==> config.mk <==
export PLATFORM = asap7
export DESIGN_NAME = rom_reader
export DESIGN_NICKNAME = d
export VERILOG_FILES = /design/src/rtl/rom_rd_pkg.sv /design/src/rtl/rom_rd_fifo.sv /design/src/rtl/rom_reader.sv
export SDC_FILE = /design/constraint.sdc
export NUM_CORES = 1
export LEC_CHECK = 0
export BUFFER_PORTS_ARGS = -buffer_cell BUFx2_ASAP7_75t_R
export CORE_MARGIN = 1
export CORE_UTILIZATION = 40
export CORNER = TC
export DETAILED_ROUTE_END_ITERATION = 7
export SKIP_CTS_REPAIR_TIMING = 1
export SLEW_MARGIN = 20
export SYNTH_ARGS = -nofsm -noshare
export SYNTH_HDL_FRONTEND = slang
export SYNTH_HIERARCHICAL = 1
export SYNTH_MINIMUM_KEEP_SIZE = 0
export SYNTH_SLANG_ARGS = --single-unit
==> constraint.sdc <==
# times in ps, capacitances in fF
create_clock -name clk -period 500 [get_ports clk]
set_clock_uncertainty 20 [all_clocks]
set_input_delay 50 -clock clk [delete_from_list [all_inputs] [get_ports clk]]
set_output_delay 50 -clock clk [all_outputs]
set_load 5 [all_outputs]
==> src/rtl/rom_rd_pkg.sv <==
// Shared defaults and FSM encoding for the ROM burst reader.
package rom_rd_pkg;

  localparam int DEF_ADDR_W   = 4;
  localparam int DEF_DATA_W   = 8;
  localparam int DEF_ROM_LAT  = 3;
  localparam int DEF_FIFO_DEP = 4;

  typedef enum logic [1:0] {
    IDLE  = 2'd0,
    ISSUE = 2'd1,
    DRAIN = 2'd2,
    DONE  = 2'd3
  } state_t;

endpackage

==> src/rtl/rom_rd_fifo.sv <==
// Synchronous show-ahead FIFO: head word is always visible on dout.
// DEPTH must be a power of two so the pointers wrap naturally.
module rom_rd_fifo #(
  parameter int DEPTH = 4,
  parameter int WIDTH = 8
) (
  input  logic                       clk,
  input  logic                       rst,
  input  logic                       push,
  input  logic [WIDTH-1:0]           din,
  input  logic                       pop,
  output logic [WIDTH-1:0]           dout,
  output logic [$clog2(DEPTH):0]     count,
  output logic                       empty
);

  localparam int AW = $clog2(DEPTH);

  logic [WIDTH-1:0] mem [DEPTH];
  logic [AW-1:0]    wr_ptr;
  logic [AW-1:0]    rd_ptr;
  logic [AW:0]      cnt;
  logic             full;
  logic             pop_ok;

  assign empty  = (cnt == '0);
  assign full   = (cnt == (AW+1)'(DEPTH));
  assign pop_ok = pop && !empty;
  assign dout   = mem[rd_ptr];
  assign count  = cnt;

  // Storage, pointers and occupancy; push+pop together leaves occupancy unchanged.
  always_ff @(posedge clk or posedge rst) begin
    if (rst) begin
      wr_ptr <= '0;
      rd_ptr <= '0;
      cnt    <= '0;
      for (int i = 0; i < DEPTH; i++) mem[i] <= '0;
    end else begin
      if (push) begin
        mem[wr_ptr] <= din;
        wr_ptr      <= wr_ptr + AW'(1);
      end
      if (pop_ok) rd_ptr <= rd_ptr + AW'(1);
      case ({push, pop_ok})
        2'b10:   cnt <= cnt + (AW+1)'(1);
        2'b01:   cnt <= cnt - (AW+1)'(1);
        default: cnt <= cnt;
      endcase
    end
  end

  // A push into a full FIFO without a matching pop means the credit accounting upstream is broken.
  assert property (@(posedge clk) disable iff (rst) !(push && full && !pop_ok))
    else $error("rom_rd_fifo: push while full");

endmodule

==> src/rtl/rom_reader.sv <==
// Burst read initiator for a pipelined ROM: issues one address per cycle under
// a credit limit, tracks the fixed read latency with a valid shift register and
// streams the returned bytes in order through a show-ahead FIFO.
// Optional running checksum of delivered bytes: define ROM_RD_CHECKSUM_EN.
module rom_reader
  import rom_rd_pkg::*;
#(
  parameter int ADDR_W   = DEF_ADDR_W,
  parameter int DATA_W   = DEF_DATA_W,
  parameter int ROM_LAT  = DEF_ROM_LAT,
  parameter int FIFO_DEP = DEF_FIFO_DEP
) (
  input  logic              clk,
  input  logic              rst,
  input  logic              start,
  input  logic [ADDR_W-1:0] base,
  input  logic [ADDR_W:0]   len,
  output logic              busy,
  output logic              done,
  output logic [ADDR_W-1:0] rom_addr,
  input  logic [DATA_W-1:0] rom_dout,
  output logic              m_valid,
  output logic [DATA_W-1:0] m_data,
  input  logic              m_ready,
  output logic [DATA_W-1:0] csum
);

  localparam int CNT_W  = $clog2(FIFO_DEP) + 1;
  localparam int IF_W   = $clog2(ROM_LAT + 2);
  localparam int CRED_W = $clog2(FIFO_DEP + ROM_LAT + 2) + 1;

  state_t              state_q, state_d;
  logic [ADDR_W-1:0]   cur_q;
  logic [ADDR_W:0]     rem_q;
  // vld_p[0] lines up with rom_addr, vld_p[ROM_LAT] lines up with rom_dout
  logic [ROM_LAT:0]    vld_p;
  logic [IF_W-1:0]     inflight;
  logic [CNT_W-1:0]    fifo_cnt;
  logic                fifo_empty;
  logic                push, pop, issue, accept, credit_ok;

  assign push    = vld_p[ROM_LAT];
  assign m_valid = !fifo_empty;
  assign pop     = m_valid && m_ready;

  // Number of issued reads whose data has not yet landed in the FIFO.
  always_comb begin
    inflight = '0;
    for (int i = 0; i <= ROM_LAT; i++) inflight = inflight + IF_W'(vld_p[i]);
  end

  // A slot freed by this cycle's pop is usable immediately, so a streaming
  // consumer sees one byte per cycle once the pipeline has filled.
  assign credit_ok = (CRED_W'(fifo_cnt) + CRED_W'(inflight)) < (CRED_W'(FIFO_DEP) + CRED_W'(pop));

  // FSM state register.
  always_ff @(posedge clk or posedge rst) begin
    if (rst) state_q <= IDLE;
    else     state_q <= state_d;
  end

  // Next-state and control outputs.
  always_comb begin
    state_d = state_q;
    issue   = 1'b0;
    accept  = 1'b0;
    busy    = 1'b1;
    done    = 1'b0;
    case (state_q)
      IDLE: begin
        busy = 1'b0;
        if (start) begin
          accept  = 1'b1;
          state_d = (len == '0) ? DONE : ISSUE;
        end
      end
      ISSUE: begin
        issue = credit_ok;
        if (credit_ok && rem_q == (ADDR_W+1)'(1)) state_d = DRAIN;
      end
      DRAIN: begin
        if (fifo_empty && inflight == '0) state_d = DONE;
      end
      DONE: begin
        done    = 1'b1;
        state_d = IDLE;
      end
      default: state_d = IDLE;
    endcase
  end

  // Address counter, remaining count, registered ROM address and latency tracker.
  always_ff @(posedge clk or posedge rst) begin
    if (rst) begin
      cur_q    <= '0;
      rem_q    <= '0;
      rom_addr <= '0;
      vld_p    <= '0;
    end else begin
      if (accept) begin
        cur_q <= base;
        rem_q <= len;
      end else if (issue) begin
        rom_addr <= cur_q;
        cur_q    <= cur_q + ADDR_W'(1);
        rem_q    <= rem_q - (ADDR_W+1)'(1);
      end
      vld_p <= {vld_p[ROM_LAT-1:0], issue};
    end
  end

  rom_rd_fifo #(
    .DEPTH (FIFO_DEP),
    .WIDTH (DATA_W)
  ) u_fifo (
    .clk   (clk),
    .rst   (rst),
    .push  (push),
    .din   (rom_dout),
    .pop   (pop),
    .dout  (m_data),
    .count (fifo_cnt),
    .empty (fifo_empty)
  );

`ifdef ROM_RD_CHECKSUM_EN
  function automatic logic [DATA_W-1:0] csum_add(input logic [DATA_W-1:0] acc,
                                                 input logic [DATA_W-1:0] b);
    return acc + b;
  endfunction

  logic [DATA_W-1:0] csum_q;

  // Running modular sum of delivered bytes, restarted by each accepted request.
  always_ff @(posedge clk or posedge rst) begin
    if (rst)         csum_q <= '0;
    else if (accept) csum_q <= '0;
    else if (pop)    csum_q <= csum_add(csum_q, m_data);
  end

  assign csum = csum_q;
`else
  assign csum = '0;
`endif

endmodule

==> results of run 1 <==
[how the worst max path moves through the flow]
stage / startpoint / end / slack [ps] / cells past startpoint
floorplan: vld_p[3]$_DFF_PP0_ / rom_addr[0]$_DFFE_PP0P_ / 73 / 10
global placement: vld_p[0]$_DFF_PP0_ / rem_q[0]$_DFFE_PP0P_ / 45 / 9
detailed placement: vld_p[0]$_DFF_PP0_ / rem_q[0]$_DFFE_PP0P_ / 39 / 9
CTS: vld_p[1]$_DFF_PP0_ / rem_q[0]$_DFFE_PP0P_ / 36 / 9
global route: vld_p[1]$_DFF_PP0_ / rem_q[0]$_DFFE_PP0P_ / 19 / 9
finish: vld_p[1]$_DFF_PP0_ / rem_q[0]$_DFFE_PP0P_ / 39 / 9
[registers in the layout (all words and copies together) (netlist names), 3 cells and up]
register      flops
cur_q             4
rem_q             5
rom_addr          4
u_fifo/count      3
u_fifo/mem       32
vld_p             4
[synthesized netlist by cell type (3+ instances only)]
cell and number:
DFFASRHQNx1 58, NAND2x1 54, INVx1 48, OA21x2 45
AO21x1 25, OR3x1 22, BUFx2 15, OA211x2 15
NOR2x1 13, AND3x1 9, AND2x2 8, BUFx6f 6
AND4x1 5, BUFx12f 4, XNOR2x2 4, OR4x1 3
[layer usage]
metal / up-vias / share of wire [%] / track usage (%)
M7: - / 0 / 0
M1: 1318 / - / -
M5: 0 / 5.1 / 3.19
M3: 137 / 47 / 12.1
M6: 0 / 0 / 0
M4: 51 / 5.8 / 2.03
M2: 1927 / 42 / 14.8
[power groups by stage]
stage | clock, uW | combinational, uW | sequential (uW)
after CTS | 126 | 487 | 312
final | 124 | 488 | 312
after global routing | 131 | 513 | 318
after detailed placement | 0 | 486 | 316
after floorplan | 0 | 462 | 295
after global placement | 0 | 482 | 315
[cell type report]
type | instances | area (um2)
Multi-Input combinational cell | 224 | 22.2
Fill cell | 649 | 65.1
Clock inverter | 2 | 0.160
Tap cell | 82 | 2.39
Inverter | 52 | 2.45
Tie cell | 66 | 2.89
Sequential cell | 58 | 22.0
Timing Repair Buffer | 53 | 4.05
Clock buffer | 14 | 1.88
[kinds of logic after synthesis]
logic type / count (synthesis) / share of synthesized area, %
other: 3 / 0.263
DFF: 58 / 44.0
and+or+nand+nor: 120 / 21.8
adders and majority gates: 3 / 0.933
AOI/OAI and AO/OA: 95 / 19.8
xor gates and xnor gates: 6 / 1.95
buffers and inverters: 79 / 11.3
[metrics by stage]
step | hold WS (ps) | power (uW) | instances | area (um2) | worst slack [ps]
detailed placement | 35.6 | 802 | 520 | 54.7 | 39.2
CTS | -12.4 | 926 | 536 | 56.8 | 36.3
floorplan | 34.1 | 758 | 427 | 52.7 | 72.7
finish | 4.41 | 923 | 551 | 58.0 | 38.6
global route | 0.808 | 962 | 551 | 58.0 | 18.6
global placement | 35.5 | 797 | 520 | 54.7 | 44.8
[critical path, stage by stage, from the launching register on]
cell and delay (ps):
DFFASRHQNx1 57, INVx1 21, FAx1 127, INVx2 29, MAJx2 36, AO221x1 28, AO31x2 42, INVx5 25
OR3x1 33, OA211x2 37
==> run metrics, run 1 <==
Clock Pin Slew Worst Setup and Hold Paths 20 ps; Initial Util 40.6%; reg2reg path depth 9; Seq pwr share 33.8%; Arr. time, crit path 498 ps; hold depth 4; critical path class reg2reg; HP Class in2reg; PortBufs 35; routed wl M3 416 um; # diodes 0; detailed-route via count 3433; most frequent cells in the layout DFFASRHQNx1, TIEHIx1, NAND2x1, INVx1, BUFx2; first-pass GRT wire length 1450 um; drt drc 0; Synth area leader DFFASRHQNx1; vias per inst 6.23; Max H-tree Level 3; Primary FF master, synth DFFASRHQNx1; Routed WL 886 um; crit share post-route 92.3%; Slew Limit Fails 0; Worst Max-Slew Pin Slew 166 ps; flop2flop setup slack 39 ps; endpoint kind of the worst setup timing path register; min-delay src len[4]; RSZ-0062 raised after global routing false; drt pass-1 iters 3; Die Y 13.2 um; cts bufs inserted 9; fin util 47.1%; largest net degree at the start of global routing 31; Sw Share 39.8%; Post-DP HPWL 615 um; Area Overhead vs Synth 16.1%; Power Dens Cells 15900 nW/um2; post-synthesis sequential area ratio 44.0%; Final setup viols 0; minimum clock period 461 ps; worst rel slew slack 48.1%; area fraction of the dominant cell type after synthesis 44.0%; TNS Setup 0 ps; Placer Congestion 0.513; Final #Nets 486; Synth cell types 39; number of nets still failing antenna checks after routing 0; status finished clean; number of I/O pins 44; max-cap viol count 0; static leakage 0.0366 uW; M2 WL 372 um; required time of the critical path 536 ps; final hold violation count 0; grt ovf 0; CTS tree done; worst-path fanout max 19; Syn Inst Count 364; largest cells by area after synthesis DFFASRHQNx1, NAND2x1, OA21x2; RR Startpoint vld_p[1]$_DFF_PP0_; FFs w/ async S/R, synth 100%; Comb pwr share 52.8%; share of cells above drive strength 1 32.4%; initial DRC count 86; CTS max path bufs 2; worst skew pair latency 62 ps; die area 174 um2; internal power 556 uW; Hold EP rem_q[4]$_DFFE_PP0P_; Site Rows 41; Synth warnings 33; Syn Area/Cell 0.137 um2; Cell Area, Synth 50.0 um2; Yosys reg bits 58; RR Endpoint rem_q[0]$_DFFE_PP0P_; CTS root buffer BUFx4; All-Layer GR Usage 6.48%; VDD IR-drop max 0.00558 V; die width 13.2 um; TritonCTS Sinks 58; core area 123 um2; WL/cell 1.61 um; Fmax 2.17 GHz; Switch Pwr 368 uW; vias in the first global route 3138; startpoint type of the worst setup path register; M4 routed WL 51 um; clock network power share 13.4%
(Power assumes the default switching activity.)
==> run 2, diff against run 1 <==
- ABC_AREA: default -> 1
==> run metrics, run 2 <==
Synth cell types 38 (-2.6%); All-Layer GR Usage 6.52% (+0.040 points); TritonCTS Sinks 58 (unchanged); Die Y 13.4 um (+1.8%); Primary FF master, synth DFFASRHQNx1; CTS max path bufs 2 (unchanged); Site Rows 41 (unchanged); Final setup viols 0 (unchanged); Post-DP HPWL 641 um (+4.2%); DR top layer M5; Routed WL 899 um (+1.5%); endpoint kind of the worst setup timing path register; final hold violation count 0 (unchanged); final-layout fill cell count 681 (+4.9%); RSZ-0062 raised after global routing false; # diodes 0 (unchanged); status finished clean; die width 13.4 um (+1.8%); max incr delay on CP 56 ps (-70 ps); Area Overhead vs Synth 14.6%; Worst Max-Slew Pin Slew 162 ps (-3.98 ps); WL/cell 1.60 um (-0.52%); Yosys reg bits 58 (unchanged); CP max-delay cell DFFASRHQNx1; RR Startpoint vld_p[0]$_DFF_PP0_; critical path class reg2reg; VDD IR-drop max 0.00320 V (-43%); crit-path cells INVx1 -> FAx1 -> BUFx3 -> NOR2x2 -> NAND2x2 -> AOI21x1 -> AOI21x1 -> AOI21x1 -> INVx2 -> OAI21x1 -> OAI21x1 -> NAND2x1 -> NAND2x1; number of I/O pins 44 (unchanged); commonest non-fill, non-tap cell in the layout NAND2x1; Max H-tree Level 3 (unchanged); largest cells by area after synthesis DFFASRHQNx1, NAND2x1, AO21x1; M4 routed WL 68 um (+33%); register area 22.0 um2 (unchanged); minimum clock period 421 ps (-40.5 ps); flop2flop setup slack 79 ps (+40 ps); die area 180 um2 (+3.6%); max-cap viol count 0 (unchanged); Initial Util 41.5% (+0.90 points); CTS tree done; max reg flops 32 (unchanged); TNS Setup 0 ps (unchanged); area occupied by multi-input gates 24.7 um2 (+11%); post-synthesis sequential area ratio 42.2% (-1.8 points); Fmax 2.38 GHz (+9.6%); Synth area leader DFFASRHQNx1; drt drc 0 (unchanged); CTS root buffer BUFx4; Arr. time, crit path 443 ps (-54 ps); FFs w/ async S/R, synth 100% (unchanged); Syn Inst Count 378 (+3.8%); largest register by flop count u_fifo/mem; core area 126 um2 (+1.9%); Synth warnings 33 (unchanged); M2 WL 364 um (-2.2%); worst-path fanout max 9 (-10); most used standard cell by instance count after synthesis NAND2x1; PortBufs 35 (unchanged); fin util 47.5% (+0.40 points); vias in the first global route 3268 (+4.1%); vias per inst 5.97 (-4.2%); crit share post-route 84.2% (-8.1 points); Cell Area, Synth 52.1 um2 (+4.2%); Final #Nets 499 (+2.7%); Placer Congestion 0.526 (+2.6%); Commonest cells post-synth NAND2x1, AO21x1, DFFASRHQNx1, INVx1, NOR2x1; worst skew pair latency 61 ps (about the same); drt pass-1 iters 4 (+1); required time of the critical path 522 ps (-14 ps); static leakage 0.0366 uW (about the same); reg2reg path depth 13 (+4); largest net degree at the start of global routing 40 (+29%); startpoint type of the worst setup path register; largest registers u_fifo/mem: 32 flops, rem_q: 5 flops; most used cell, CP AOI21x1; grt ovf 0 (unchanged); worst rel slew slack 49.4% (+1.2 points); area fraction of the dominant cell type after synthesis 42.2% (-1.8 points); Slew Limit Fails 0 (unchanged); Power Dens Cells 16100 nW/um2 (+1.1%); most frequent cells in the layout NAND2x1, AO21x1, DFFASRHQNx1, TIEHIx1, BUFx2; cts bufs inserted 9 (unchanged); Final Total Pwr 959 uW (+3.9%); number of nets still failing antenna checks after routing 0 (unchanged); Clock Pin Slew Worst Setup and Hold Paths 19 ps (-2 ps); HP Class in2async; initial DRC count 56 (-35%); Syn Area/Cell 0.138 um2 (+0.34%); detailed-route via count 3356 (-2.2%); RR Endpoint rem_q[3]$_DFFE_PP0P_; routed wl M3 444 um (+6.7%); first-pass GRT wire length 1500 um (+3.4%); share of cells above drive strength 1 24.4% (-8.0 points)
==> run 2: changes by cell type after synthesis, sizes merged, moves of 7 or more <==
cell / before / now
AO21: 25 / 59
AOI21: 2 / 12
NAND2: 55 / 67
NOR2: 13 / 34
OA21: 45 / 19
OA211: 15 / 0
OAI21: 2 / 14
OR3: 22 / 3
XOR2: 1 / 8
==> run 2: worst max path at each step <==
stage,start,endpoint,slack (ps),cells past startpoint
2_1_floorplan,vld_p[3]$_DFF_PP0_,cur_q[0]$_DFFE_PP0P_,90,13
3_3_place_gp,vld_p[1]$_DFF_PP0_,cur_q[1]$_DFFE_PP0P_,17,13
3_5_place_dp,vld_p[1]$_DFF_PP0_,rem_q[3]$_DFFE_PP0P_,8,13
4_1_cts,vld_p[1]$_DFF_PP0_,cur_q[2]$_DFFE_PP0P_,10,13
5_1_grt,vld_p[0]$_DFF_PP0_,rem_q[2]$_DFFE_PP0P_,55,13
6_report,vld_p[0]$_DFF_PP0_,rem_q[3]$_DFFE_PP0P_,79,13
==> run 2: cells by family (layout without fill, tap and decap cells) <==
group	Yosys count	in the layout	synth area share, %
AOI/OAI and AO/OA	104	104	19.5
xor gates and xnor gates	9	9	2.80
adders and majority gates	1	1	0.392
buffers and inverters	71	110	10.2
DFF	58	58	42.2
other	3	66	0.252
and+or+nand+nor	132	132	24.7
==> run 2: worst max-delay path, delay by kind of cell (launching register included) <==
family | cells | cell delay [ps]
AO/OA/AOI/OAI | 5 | 129
AND/OR/NAND/NOR | 4 | 81
buffers and inverters | 3 | 67
flip-flops | 1 | 56
adder cells (fa/ha/maj) | 1 | 46
==> run 2: report_power, final <==
part | internal, uW | total [uW] | switching (uW)
logic | 236 | 549 | 313
clock network | 62.9 | 111 | 47.9
registers | 229 | 299 | 70.7
==> run 2: final cells by class <==
| type | instances | area share, % |
|---|---|---|
| multi-input combinational | 246 | 41.3 |
| sequential | 58 | 36.9 |
| timing repair buffer | 48 | 6.09 |
| tie | 66 | 4.84 |
| tap | 82 | 4.01 |
| inverter | 48 | 3.96 |
| clock buffer | 13 | 2.81 |
| clock inverter | 1 | 0.122 |
==> run 2: metal layers <==
| layer | track usage, % | up-vias |
|---|---|---|
| M1 | - | 1329 |
| M2 | 14.6 | 1848 |
| M3 | 12.9 | 152 |
| M4 | 2.54 | 27 |
| M5 | 2.10 | 0 |
| M6 | 0 | 0 |
| M7 | 0 | - |
==> run 2: through the flow <==
stage	hold WS [ps]	instances	cell area (um2)	worst slack (ps)
after floorplan	34.1	441	54.8	89.7
after global placement	35.0	538	57.1	17.0
after detailed placement	35.7	538	57.1	8.12
after CTS	-7.90	552	58.8	9.51
after global routing	7.57	562	59.7	55.0
final	9.90	562	59.7	79.0
==> run 3, diff against run 2 <==
- clock period: 500 -> 412 ps (I/O delays scaled with it)
==> run metrics, run 3 (synthesized netlist as in run 2, its figures left out) <==
status finished clean; cts bufs inserted 9 (unchanged); grt ovf 0 (unchanged); PnR worst setup slack 19.9 ps (-59.1 ps); minimum clock period 392 ps (-28.9 ps); Area Overhead vs Synth 16.2%; Die Y 13.4 um (unchanged); first-pass GRT wire length 1440 um (-4.0%); Post-DP HPWL 637 um (-0.50%); Final setup viols 0 (unchanged); TNS Setup 0 ps (unchanged); Placer Congestion 0.522 (-0.72%); worst-path fanout max 9 (unchanged); PortBufs 35 (unchanged); die area 180 um2 (unchanged); Fmax 2.55 GHz (+7.4%); Setup WS pre-CTS 3.20 ps (-4.93 ps); max reg flops 32 (unchanged); reg2reg path depth 14 (+1); drt drc 0 (unchanged); fin util 48.2% (+0.69 points); largest registers u_fifo/mem: 32 flops, rem_q: 5 flops; critical path class reg2reg; Site Rows 41 (unchanged); CTS root buffer BUFx4; HP Class in2async; worst rel slew slack 49.7% (+0.36 points); max-cap viol count 0 (unchanged); Final Total Pwr 1170 uW (+22%); Slew Limit Fails 0 (unchanged); commonest non-fill, non-tap cell in the layout NAND2x1; CTS max path bufs 2 (unchanged); CTS tree done; Arr. time, crit path 414 ps (-29 ps); RR Startpoint vld_p[0]$_DFF_PP0_; Routed WL 892 um (-0.78%); RSZ-0062 raised after global routing true; vias per inst 5.88 (-1.5%); worst skew pair latency 60 ps (about the same); VDD IR-drop max 0.00427 V (+33%); All-Layer GR Usage 6.26% (-0.26 points); Worst Max-Slew Pin Slew 161 ps (-1.15 ps); initial DRC count 52 (-7.1%); required time of the critical path 434 ps (-88 ps); WL/cell 1.55 um (-3.0%); largest net degree at the start of global routing 40 (unchanged); flop2flop setup slack 20 ps (-59 ps); largest register by flop count u_fifo/mem; Initial Util 41.5% (unchanged); most frequent cells in the layout NAND2x1, AO21x1, DFFASRHQNx1, TIEHIx1, BUFx2; Clock Pin Slew Worst Setup and Hold Paths 20 ps (+2 ps); static leakage 0.0376 uW (+2.6%); Final #Nets 510 (+2.2%); die width 13.4 um (unchanged); number of I/O pins 44 (unchanged); drt pass-1 iters 4 (unchanged); endpoint kind of the worst setup timing path register; core area 126 um2 (unchanged); Power Dens Cells 19400 nW/um2 (+21%); vias in the first global route 3093 (-5.4%); detailed-route via count 3381 (+0.74%); number of nets still failing antenna checks after routing 0 (unchanged); crit share post-route 95.2% (+11 points); RR Endpoint rem_q[0]$_DFFE_PP0P_; # diodes 0 (unchanged); share of cells above drive strength 1 26.8% (+2.4 points); final hold violation count 0 (unchanged); startpoint type of the worst setup path register; Max H-tree Level 3 (unchanged); TritonCTS Sinks 58 (unchanged)
-- run 3: cell types whose count changed in the layout (fill, tap and decap cells not counted) --
cell and delta:
BUFx2 +7, INVx2 +2, BUFx3 +4, BUFx10 -1, INVx1 -2, INVx4 +1, INVx3 +2, BUFx8 -2
BUFx6f +2
-- run 3: through the flow --
step / std cells / hold slack (ps) / instance area (um2)
detailed placement: 544 / 36.3 / 57.7
finish: 575 / 0.588 / 60.5
global placement: 544 / 34.8 / 57.7
floorplan: 441 / 29.1 / 54.8
CTS: 560 / -16.4 / 59.3
global route: 575 / 0.211 / 60.5
-- run 3: worst max-delay path, stage by stage, from the launching register on --
cell and delay [ps]:
DFFASRHQNx1 62, INVx2 16, FAx1 44, BUFx3 33
BUFx3 24, OAI21x1 14, AOI21x1 23, AOI21x1 21
AOI21x1 17, INVx2 11, OAI21x1 17, OAI21x1 18
BUFx6f 26, NAND2x1 11, NAND2x1 14
-- run 3: cell type report --
| type | instances | area [um2] |
|---|---|---|
| flip-flops and latches | 58 | 22.0 |
| clock buffers | 12 | 1.27 |
| clock inverters | 4 | 0.306 |
| well taps | 82 | 2.39 |
| repair buffers | 59 | 4.64 |
| multi-input cells | 246 | 24.7 |
| tie cells | 66 | 2.89 |
| fillers | 682 | 65.0 |
| inverters | 48 | 2.39 |
-- run 3: power by group --
part | switching [uW] | internal, uW | total [uW]
sequential | 74.0 | 277 | 351
clock | 62.4 | 58.0 | 120
combinational | 396 | 305 | 702
total | 533 | 641 | 1170
-- run 3: per-layer routing --
layer	global-route usage (%)	vias up	routed length, um
M1	-	1353	-
M2	14.2	1859	369
M3	12.3	141	436
M4	2.21	28	62
M5	2.10	0	24
M6	0	0	0
M7	0	-	0
-- run 3: worst max-delay path by stage --
| stage | start | endpoint | cells after the start |
|---|---|---|---|
| 6_report | vld_p[0]$_DFF_PP0_ | rem_q[0]$_DFFE_PP0P_ | 14 |
| 5_1_grt | vld_p[1]$_DFF_PP0_ | rem_q[2]$_DFFE_PP0P_ | 14 |
| 4_1_cts | vld_p[1]$_DFF_PP0_ | rem_q[2]$_DFFE_PP0P_ | 14 |
| 3_5_place_dp | vld_p[1]$_DFF_PP0_ | rem_q[2]$_DFFE_PP0P_ | 14 |
| 3_3_place_gp | vld_p[1]$_DFF_PP0_ | cur_q[0]$_DFFE_PP0P_ | 14 |
| 2_1_floorplan | vld_p[3]$_DFF_PP0_ | cur_q[0]$_DFFE_PP0P_ | 13 |
